===== config.mk =====
export PLATFORM = ihp-sg13g2
export DESIGN_NAME = msg_rom_arbiter
export DESIGN_NICKNAME = d
export VERILOG_FILES = /design/src/rtl/msg_rom_arbiter.sv
export SDC_FILE = /design/constraint.sdc
export NUM_CORES = 1
export LEC_CHECK = 0
export BUFFER_PORTS_ARGS = -buffer_cell sg13g2_buf_2
export CAP_MARGIN = 15
export CORE_UTILIZATION = 53
export CTS_CLUSTER_DIAMETER = 80
export DETAILED_ROUTE_END_ITERATION = 16
export PLACE_DENSITY = 0.87
export REMOVE_ABC_BUFFERS = 1
export SYNTH_ARGS = -nofsm -noshare
export SYNTH_HDL_FRONTEND = slang
export SYNTH_SLANG_ARGS = --single-unit

===== constraint.sdc =====
create_clock -name clk -period 1.8 [get_ports clk]
set_input_delay 0.09 -clock clk [delete_from_list [all_inputs] [get_ports clk]]
set_output_delay 0.09 -clock clk [all_outputs]
set_load 0.02 [all_outputs]

===== src/rtl/msg_rom_arbiter.sv =====
// Round-robin arbiter sharing one synchronous-read message ROM among several decrypt cores.
// Each grant issues one ROM read and returns the byte with a single-cycle ack.
module msg_rom_arbiter #(
   parameter int unsigned NUM_REQ = 4,
   parameter int unsigned ADDR_W  = 5,
   parameter int unsigned DATA_W  = 8,
   parameter int unsigned ID_W    = $clog2(NUM_REQ)
) (
   input  logic                      clk,
   input  logic                      reset_n,
   input  logic [NUM_REQ-1:0]        req,
   input  logic [NUM_REQ*ADDR_W-1:0] addr,
   output logic [NUM_REQ-1:0]        ack,
   output logic [DATA_W-1:0]         rdata,
   output logic [ADDR_W-1:0]         rom_address,
   input  logic [DATA_W-1:0]         rom_q,
   output logic                      busy,
   output logic [ID_W-1:0]           grant_id
);

   typedef enum logic [1:0] {StIdle, StIssue, StWait, StRespond} state_e;

   state_e              state_q, state_d;
   logic [ID_W-1:0]     last_grant_q, last_grant_d;
   logic [ID_W-1:0]     grant_id_q, grant_id_d;
   logic [ADDR_W-1:0]   rom_address_q, rom_address_d;
   logic [DATA_W-1:0]   rdata_q, rdata_d;
   logic [NUM_REQ-1:0]  ack_q, ack_d;
   logic                busy_q, busy_d;

   logic                found;
   logic [ID_W-1:0]     winner;
   int unsigned         idx;

   // Search starts one past the last grant so every requester is reached within NUM_REQ tries.
   always_comb begin
      found  = 1'b0;
      winner = '0;
      idx    = 0;
      for (int unsigned i = 1; i <= NUM_REQ; i++) begin
         idx = (32'(last_grant_q) + i) % NUM_REQ;
         if (!found && req[idx]) begin
            found  = 1'b1;
            winner = idx[ID_W-1:0];
         end
      end
   end

   always_comb begin
      state_d       = state_q;
      last_grant_d  = last_grant_q;
      grant_id_d    = grant_id_q;
      rom_address_d = rom_address_q;
      rdata_d       = rdata_q;
      ack_d         = '0;
      unique case (state_q)
         StIdle: begin
            if (found) begin
               state_d       = StIssue;
               grant_id_d    = winner;
               last_grant_d  = winner;
               rom_address_d = addr[32'(winner)*ADDR_W +: ADDR_W];
            end
         end
         StIssue: state_d = StWait;
         StWait: begin
            // A dropped request means the core aborted; the read result is discarded.
            if (req[grant_id_q]) begin
               rdata_d            = rom_q;
               ack_d[grant_id_q]  = 1'b1;
               state_d            = StRespond;
            end else begin
               state_d = StIdle;
            end
         end
         StRespond: state_d = StIdle;
         default:   state_d = StIdle;
      endcase
      busy_d = (state_d != StIdle);
   end

   always_ff @(posedge clk) begin
      if (!reset_n) begin
         state_q       <= StIdle;
         last_grant_q  <= ID_W'(NUM_REQ - 1);
         grant_id_q    <= '0;
         rom_address_q <= '0;
         rdata_q       <= '0;
         ack_q         <= '0;
         busy_q        <= 1'b0;
      end else begin
         state_q       <= state_d;
         last_grant_q  <= last_grant_d;
         grant_id_q    <= grant_id_d;
         rom_address_q <= rom_address_d;
         rdata_q       <= rdata_d;
         ack_q         <= ack_d;
         busy_q        <= busy_d;
      end
   end

   assign ack         = ack_q;
   assign rdata       = rdata_q;
   assign rom_address = rom_address_q;
   assign busy        = busy_q;
   assign grant_id    = grant_id_q;

endmodule


==> results of run 1 <==
==> layout by cell type (no fill, tap or decap) <==
| master | n |
|---|---|
| mux4_1 | 1 |
| a21oi_1 | 5 |
| a21o_1 | 3 |
| nor4_1 | 1 |
| mux2_2 | 8 |
| and2_1 | 9 |
| tiehi | 24 |
| nand3_1 | 3 |
| nor2b_1 | 2 |
| nand2b_1 | 3 |
| nand2_1 | 8 |
| buf_2 | 58 |
| o21ai_1 | 7 |
| nor2_1 | 5 |
| buf_1 | 4 |
| dfrbpq_1 | 24 |
| a22oi_1 | 5 |
| nor3_1 | 5 |
| mux2_1 | 10 |
| nand3b_1 | 2 |
| a221oi_1 | 1 |
| or2_1 | 1 |
| or3_1 | 1 |
| inv_1 | 4 |
==> routing by layer <==
metal	part of all wire, %	track usage (%)
Metal2	62	19.0
Metal3	36	8.55
Metal4	1.7	0.203
Metal5	0	0
==> state kept, by name, summed over array words and instances (netlist names) <==
name / cells
grant_id: 2
last_grant_q: 2
rom_address: 5
ack: 4
state_q: 2
rdata: 8
busy: 1
==> power groups by stage <==
stage / combinational (mW) / clock, mW / sequential [mW]
final: 0.239 / 0.161 / 0.808
after global routing: 0.262 / 0.187 / 0.811
after CTS: 0.239 / 0.167 / 0.808
after detailed placement: 0.238 / 0 / 0.822
after global placement: 0.232 / 0 / 0.819
after floorplan: 0.133 / 0 / 0.839
==> stage by stage <==
stage / setup WS [ps] / cell area (um2) / instances
3_3_place_gp: 380 / 2830 / 189
6_report: 295 / 2870 / 194
2_1_floorplan: 290 / 2320 / 132
3_5_place_dp: 322 / 2830 / 189
4_1_cts: 301 / 2870 / 194
5_1_grt: 150 / 2870 / 194
==> area by class of cell <==
type,instances,area (um2),area share [%]
inverters,4,21.8,0.758
clock buffers,5,45.4,1.58
flip-flops and latches,24,1180,40.9
tie cells,24,174,6.06
multi-input cells,80,947,33.0
repair buffers,57,510,17.7
==> worst paths after layout <==
path                                 startpoint        endpoint  slack [ps]
worst max-delay path            last_grant_q[1]  rom_address[1]         290
worst min-delay path                    reset_n        rdata[7]         100
worst max register to register  last_grant_q[1]  rom_address[1]         290
worst min register to register   rom_address[2]  rom_address[2]         300
==> kinds of logic after synthesis <==
family,after synthesis,synth area share [%]
other,1,0.330
buffers and inverters,8,3.22
DFF,24,53.4
and+or+nand+nor,40,16.0
AOI/OAI and AO/OA,21,9.80
muxes,19,17.2
==> worst reg2reg max path: stages (launching register included) <==
cell and delay [ps]:
dfrbpq_1 270, nand2_1 70, a21o_1 120, a221oi_1 270
buf_1 280, mux2_1 220, a22oi_1 80, o21ai_1 80
==> results.yml, run 1 <==
critical_path:
  cp_cell_sequence: "nand2_1 > a21o_1 > a221oi_1 > buf_1 > mux2_1 > a22oi_1 > o21ai_1"
  cp.depth: 7
  crit_family: "compound AO/OA/AOI/OAI gates"
  crit_path_top_delay_cell: "buf_1"
  path_class: "reg2reg"
  critPathRequiredTime_ps: 1890
  cp_max_fo: 8
  critPathBufInv: 1
  reg2regPathDepth: 7
  max_stage_delay_ps: 280
  crit_path_end_kind: "flop"
  startpoint_type: "flop"
  arrival_ps: 1590
power_and_ir_drop:
  pwr-share-seq_pct: 66.9
  power.switching_uw: 248
  ir_drop_mv: 2.28
  power_frac_comb_pct: 19.8
  power.leakage_nw: 77.6
  p_per_area_nw_per_um2: 420
  p_int_uw: 959
  power.share.switching_pct: 20.6
  finalPower_mw: 1.21
  power.share.clock_pct: 13.3
placed_design:
  gp_congestion: 0.513
  port_buffers: 53
  dp_hpwl_um: 3710
hold_path:
  hold_path_depth: 2
  hold_class: "in2reg"
drt:
  first_pass_iters: 4
  metal3_length_um: 1630
  metal4_length_um: 74
  wl_metal2_um: 2770
  route.detailed.drc: 0
  ant_nets: 0
  routed_wl_um: 4470
  viasPerCell: 5.11
  wl_per_cell_um: 23.0
  vias: 991
  drt_iter0_drc: 64
yosys:
  ys_seq_area_share_pct: 53.4
  yosys_warnings: 1
  syn_area_per_cell_um2: 19.5
  synth_commonest_cells: "24 x dfrbpq_1, 10 x mux2_1, 9 x and2_1"
  yosysMostFrequentCell: "dfrbpq_1"
  synth.area.top_cells: "dfrbpq_1 53%, mux2_1 8.2%, mux2_2 7.3%"
  syn-cell-area_um2: 2200
  synth_cells: 113
  yosysTopAreaCell: "dfrbpq_1"
  synth-main-ff-cell: "dfrbpq_1"
  synth_seq_cells: 24
  ys_types: 25
  yosysTopAreaCellShare_pct: 53.4
run:
  max-cap-violations: 0
floorplanning:
  pin_count: 54
  std_cell_rows: 16
  nWellTaps: 0
  start_util_pct: 57.0
  fp.dieH_um: 99.4
  core_um2: 3860
  dieWidth_um: 99.4
  fp.dieArea_um2: 9890
finish:
  drive_above_1_share_pct: 34.0
  fillCellCount: 187
  final_nets: 230
  area_growth_pct: 30.6
  utilization_pct: 74.4
  diodes: 0
clocking:
  cts-resized-gates: 0
  cts_root_buf: "buf_2"
  cts_num_sinks: 24
  postCtsSetupRepairBufs: 0
  clk_path_buf_depth: 2
  hold_buffers: 0
  htreeDepth: 2
  cts_tree: "done"
  clkTransAtPathRegs_ps: 80
  numCtsBuffers: 5
  clk_latency_ps: 200
sta:
  rsz0062_at_grt: "false"
  fin_crit_sh_pct: 83.6
  drv_slew: 0
  timing.hold.ws_ps: 96.5
  setup-violations-final: 0
  finalHoldViolCount: 0
  drv_fanout: 0
  fmax_mhz: 664
  slew_headroom_pct: 86.9
  tightest_slew_ps: 328
  fin_setup_tns_ps: 0
  skew_ps: 14.4
  fin_crit_ps: 1510
global_routing:
  grt_pass1_vias: 1087
  overflow: 0
  grt_first_pass_wirelength_um: 6840
  antenna_found_initial: 0
  grt_start_max_net_pins: 9
  groute.usage.overall_pct: 6.58
status:
  outcome: "complete, no violations"
Power figures use the tool's default switching activity.
==> run 2, diff against run 1 <==
--- a/config.mk
+++ b/config.mk
@@ -7,10 +7,10 @@
 export LEC_CHECK = 0
 export BUFFER_PORTS_ARGS = -buffer_cell sg13g2_buf_2
 export CAP_MARGIN = 15
-export CORE_UTILIZATION = 53
+export CORE_UTILIZATION = 44
 export CTS_CLUSTER_DIAMETER = 80
 export DETAILED_ROUTE_END_ITERATION = 16
-export PLACE_DENSITY = 0.87
+export PLACE_DENSITY = 0.77
 export REMOVE_ABC_BUFFERS = 1
 export SYNTH_ARGS = -nofsm -noshare
 export SYNTH_HDL_FRONTEND = slang
==> constraint.sdc (replaced) <==
create_clock -name clk -period 1.2 [get_ports clk]
set_input_delay 0.06 -clock clk [delete_from_list [all_inputs] [get_ports clk]]
set_output_delay 0.06 -clock clk [all_outputs]
set_load 0.02 [all_outputs]
==> run 2 against run 1 <==
  * The flow now finishes with violations (setup timing)
  * Non-clock buffer count up 7
  * Global-route usage fell by 0.11 points
  * Sequential power up 50%
  * Die area up 13%
  * Critical path depth rose by 1
  * Via count grew 5.5%
  * Largest cell class unchanged
  * Highest routed layer unchanged
==> results.yml, run 2 (synthesis gave the netlist of run 1 again) <==
drt:
  wl_per_cell_um: 23.8
  first_pass_iters: 4
  ant_nets: 0
  viasPerCell: 5.20
  vias: 1046
  route.detailed.drc: 0
  routed_wl_um: 4790
  drt_iter0_drc: 63
floorplanning:
  core_um2: 4770
  pin_count: 54
  std_cell_rows: 18
  fp.dieH_um: 106
  start_util_pct: 46.2
  fp.dieArea_um2: 11200
  dieWidth_um: 106
  nWellTaps: 0
finish:
  area_growth_pct: 36.8
  utilization_pct: 63.1
  multiInputGateArea_um2: 960
  final_common_cell: "buf_2"
  final_nets: 237
  layoutNonFillerInstCount: 201
  diodes: 0
  drive_above_1_share_pct: 37.3
  seq_area_um2: 1180
  largest_reg_flops: 8
  layout_common_cells: "55 x buf_2, 24 x tiehi, 23 x dfrbpq_1, 10 x mux2_1, 9 x and2_1"
  fillCellCount: 271
critical_path:
  path_class: "reg2reg"
  max_stage_delay_ps: 210
  cp_cell_sequence: "nand2_2 > a21o_1 > a221oi_1 > buf_2 > buf_8 > mux2_1 > a22oi_1 > o21ai_1"
  cp.depth: 8
  arrival_ps: 1300
  critPathBufInv: 2
  crit_family: "compound AO/OA/AOI/OAI gates"
  reg2regPathDepth: 8
  startpoint_type: "flop"
  crit_path_end_kind: "flop"
  crit_path_top_delay_cell: "dfrbpq_2"
  critPathRequiredTime_ps: 1270
  cp_max_fo: 8
placed_design:
  dp_cells: 195
  gp_congestion: 0.592
  port_buffers: 53
  dp_hpwl_um: 3870
power_and_ir_drop:
  pwr-share-seq_pct: 62.2
  p_per_area_nw_per_um2: 647
  power.share.clock_pct: 16.8
  power.switching_uw: 400
  ir_drop_mv: 4.67
  p_int_mw: 1.55
  power_frac_comb_pct: 21.1
  power.share.switching_pct: 20.6
  power.leakage_nw: 123
global_routing:
  grt_first_pass_wirelength_um: 7770
  overflow: 0
  antenna_found_initial: 0
  grt_pass1_vias: 1168
  groute.usage.overall_pct: 6.47
  grt_start_max_net_pins: 9
clocking:
  clkTransAtPathRegs_ps: 50
  hold_buffers: 0
  htreeDepth: 2
  clk_path_buf_depth: 2
  clk_latency_ps: 190
  numCtsBuffers: 5
  cts_num_sinks: 24
  cts_tree: "done"
  cts_root_buf: "buf_4"
hold_path:
  hold_class: "in2reg"
  hold_path_depth: 2
sta:
  fin_crit_ps: 1230
  finalHoldViolCount: 0
  fin_crit_sh_pct: 102
  fmax_mhz: 816
  fin_setup_tns_ps: -77.5
  tightest_slew_ps: 304
  skew_ps: 5.96
  slew_headroom_pct: 87.9
  setup-violations-final: 4
  drv_fanout: 0
  setup_slack_ps: -25.7
  rsz0062_at_grt: "true"
  drv_slew: 0
run:
  max-cap-violations: 0
status:
  outcome: "finished with violations"
  failed_checks: "setup timing"
==> run 2: cell types whose count changed in the layout (fill, tap and decap cells not counted), moves of 2 or more <==
cell and delta:
nand2_1 -2, buf_4 +6, buf_1 +2, nand2_2 +2, buf_2 -3, buf_8 +2
==> run 2: repair_timing <==
action | 4_1_cts | 5_1_grt
resized for setup | 0 | 7
setup endpoints to repair | 4 | 5
pin swaps | 1 | 3
setup buffers | 1 | 0
==> run 2: layout make-up <==
type	count	share of cell area, %
Clock buffer	5	2.41
Inverter	4	0.723
Multi-Input combinational cell	80	31.9
Sequential cell	24	39.1
Tie cell	24	5.79
Timing Repair Buffer	64	20.1
==> run 2: worst paths after layout <==
kind	from	to	slack, ps
max reg2reg	last_grant_q[1]	rom_address[1]	-30
max	last_grant_q[1]	rom_address[1]	-30
min reg2reg	rom_address[4]	rom_address[4]	290
min	reset_n	last_grant_q[0]	50
==> run 2: power by group through the flow <==
stage	logic, mW	clock network, mW	registers, mW
finish	0.410	0.326	1.21
global route	0.450	0.369	1.22
CTS	0.400	0.335	1.21
detailed placement	0.395	0	1.22
global placement	0.387	0	1.22
floorplan	0.199	0	1.26
==> run 2: routing by layer <==
metal	wire length (um)	track usage (%)
Metal4	85	0
Metal2	2920	18.6
Metal5	0	0
Metal3	1780	8.58
==> run 2: worst register-to-register path: stages (launching register included) <==
cell and delay, ps:
dfrbpq_2 210, nand2_2 40, a21o_1 110, a221oi_1 190, buf_2 140, buf_8 90, mux2_1 160, a22oi_1 90
o21ai_1 70
==> run 2: per-stage QoR <==
| step | hold WS, ps | setup slack [ps] | cell area [um2] | power (mW) |
|---|---|---|---|---|
| global route | 58.2 | -85.5 | 3010 | 2.04 |
| detailed placement | 248 | -19.9 | 2900 | 1.62 |
| global placement | 246 | 33.0 | 2900 | 1.61 |
| floorplan | 125 | -310 | 2320 | 1.46 |
| CTS | 43.8 | 21.6 | 2990 | 1.94 |
| finish | 53.5 | -25.7 | 3010 | 1.95 |
==> run 3, diff against run 2 <==
--- a/config.mk
+++ b/config.mk
@@ -7,10 +7,12 @@
 export LEC_CHECK = 0
 export BUFFER_PORTS_ARGS = -buffer_cell sg13g2_buf_2
 export CAP_MARGIN = 15
+export CORE_MARGIN = 24
 export CORE_UTILIZATION = 44
 export CTS_CLUSTER_DIAMETER = 80
 export DETAILED_ROUTE_END_ITERATION = 16
 export PLACE_DENSITY = 0.77
+export RECOVER_POWER = 100
 export REMOVE_ABC_BUFFERS = 1
 export SYNTH_ARGS = -nofsm -noshare
 export SYNTH_HDL_FRONTEND = slang
==> run 3 against run 2 <==
  * The flow now finishes without violations
  * Setup slack improved by 34 ps
  * Die area rose by 26%
  * Clock skew increased by 0.68 ps
  * Maximum frequency increased by 2.9%
  * Via count shrank 1.4%
  * Critical path type unchanged
  * Highest routed layer unchanged
==> results.yml, run 3 (synthesis gave the netlist of run 1 again) <==
status:
  outcome: "complete, no violations"
global_routing:
  antenna_found_initial: 0
  grt_start_max_net_pins: 9
  groute.usage.overall_pct: 5.06
  grt_pass1_vias: 1115
  grt_first_pass_wirelength_um: 7680
  overflow: 0
sta:
  drv_fanout: 0
  drv_slew: 0
  slew_headroom_pct: 91.3
  tightest_slew_ps: 219
  skew_ps: 6.64
  fin_crit_sh_pct: 99.3
  setup-violations-final: 0
  fin_crit_ps: 1190
  setup_slack_ps: 8.28
  fmax_mhz: 839
  rsz0062_at_grt: "true"
  finalHoldViolCount: 0
critical_path:
  critPathRequiredTime_ps: 1270
  arrival_ps: 1260
  startpoint_type: "flop"
  r2r_start: "last_grant_q[1]"
  crit_start: "last_grant_q[1]"
  crit_path_end_kind: "flop"
  cp_max_fo: 8
  path_class: "reg2reg"
drt:
  wl_metal2_um: 3070
  vias: 1031
  metal3_length_um: 1930
  route.detailed.drc: 0
  routed_wl_um: 5030
  drt_iter0_drc: 81
  viasPerCell: 5.05
  ant_nets: 0
  first_pass_iters: 4
  metal4_length_um: 34
  wl_per_cell_um: 24.7
power_and_ir_drop:
  power.share.clock_pct: 16.6
  p_int_mw: 1.53
  finalPower_mw: 1.93
  power.leakage_nw: 126
  power.switching_uw: 394
  power_frac_comb_pct: 20.6
  p_per_area_nw_per_um2: 648
  pwr-share-seq_pct: 62.8
  power.share.switching_pct: 20.4
  ir_drop_mv: 4.93
clocking:
  clkTransAtPathRegs_ps: 50
  htreeDepth: 2
  numCtsBuffers: 5
  cts_tree: "done"
  clk_path_buf_depth: 2
  clk_latency_ps: 190
  cts_num_sinks: 24
  cts_root_buf: "buf_4"
finish:
  finalInstanceArea_um2: 2980
  drive_above_1_share_pct: 26.5
  layoutNonFillerInstCount: 204
  final_common_cell: "buf_2"
  final_nets: 240
  fillCellCount: 275
  layout_common_cells: "35 x buf_2, 30 x buf_1, 24 x tiehi, 23 x dfrbpq_1, 10 x mux2_1"
  area_growth_pct: 35.3
  diodes: 0
  largest_reg_flops: 8
floorplanning:
  core_um2: 4800
  fp.dieArea_um2: 14100
  nWellTaps: 0
  start_util_pct: 45.8
  pin_count: 54
  dieWidth_um: 119
  std_cell_rows: 18
  fp.dieH_um: 119
hold_path:
  hp-start: "reset_n"
  hold_class: "in2reg"
run:
  max-cap-violations: 0
placed_design:
  dp_hpwl_um: 4200
  gp_congestion: 0.561
  dpl-instance-area_um2: 2890
  dp_cells: 195
  dp_slack_ps: -5.14
  port_buffers: 53
-- run 3: cell types whose count changed in the layout (fill, tap and decap cells not counted), sizes merged --
cell / delta
buf: +3
-- run 3: worst paths after layout --
check                          to  slack, ps  depth (start not counted)
hold / removal    last_grant_q[0]         60                          2
setup / recovery   rom_address[2]          8                          8
hold reg to reg    rom_address[4]        310                          2
setup reg to reg   rom_address[2]          8                          8
-- run 3: layout make-up --
cell class | count | area (um2) | area share, %
Clock buffer | 5 | 72.6 | 2.44
Multi-Input combinational cell | 80 | 958 | 32.2
Sequential cell | 24 | 1180 | 39.5
Tie cell | 24 | 174 | 5.85
Inverter | 4 | 21.8 | 0.731
Timing Repair Buffer | 67 | 573 | 19.3
-- run 3: per-layer routing --
layer   global-route usage [%]  share of wire, %  up-vias
Metal1                       -                 -      578
Metal4                       0              0.68        0
Metal3                    6.97                38        8
Metal5                       0                 0        -
Metal2                    14.1                61      445
-- run 3: power groups by stage --
stage | sequential, mW | combinational (mW) | clock, mW
2_1_floorplan | 1.26 | 0.199 | 0
3_3_place_gp | 1.22 | 0.378 | 0
3_5_place_dp | 1.22 | 0.388 | 0
4_1_cts | 1.21 | 0.400 | 0.331
5_1_grt | 1.22 | 0.439 | 0.357
6_report | 1.21 | 0.397 | 0.319
-- run 3: critical path, stage by stage (launching register included) --
cell and delay (ps):
dfrbpq_2 200, buf_2 100, nand2_1 50, a21oi_1 60
a221oi_1 140, buf_4 180, mux2_2 190, a22oi_1 90
nand2_1 60
-- run 3: metrics by stage --
step                hold WS, ps  TNS, ps  util, %
finish                     60.8        0     62.0
global route               75.0     -217     62.0
CTS                        52.8        0     62.3
detailed placement          253    -5.14     60.2
global placement            246        0     60.2
floorplan                   125    -2120        -
-- run 3: repair_timing --
action                     4_1_cts  5_1_grt
hold buffers                     0        0
setup endpoints to repair        2        5
pin swaps                        3        0
resized for setup                4        3
setup buffers                    2        2
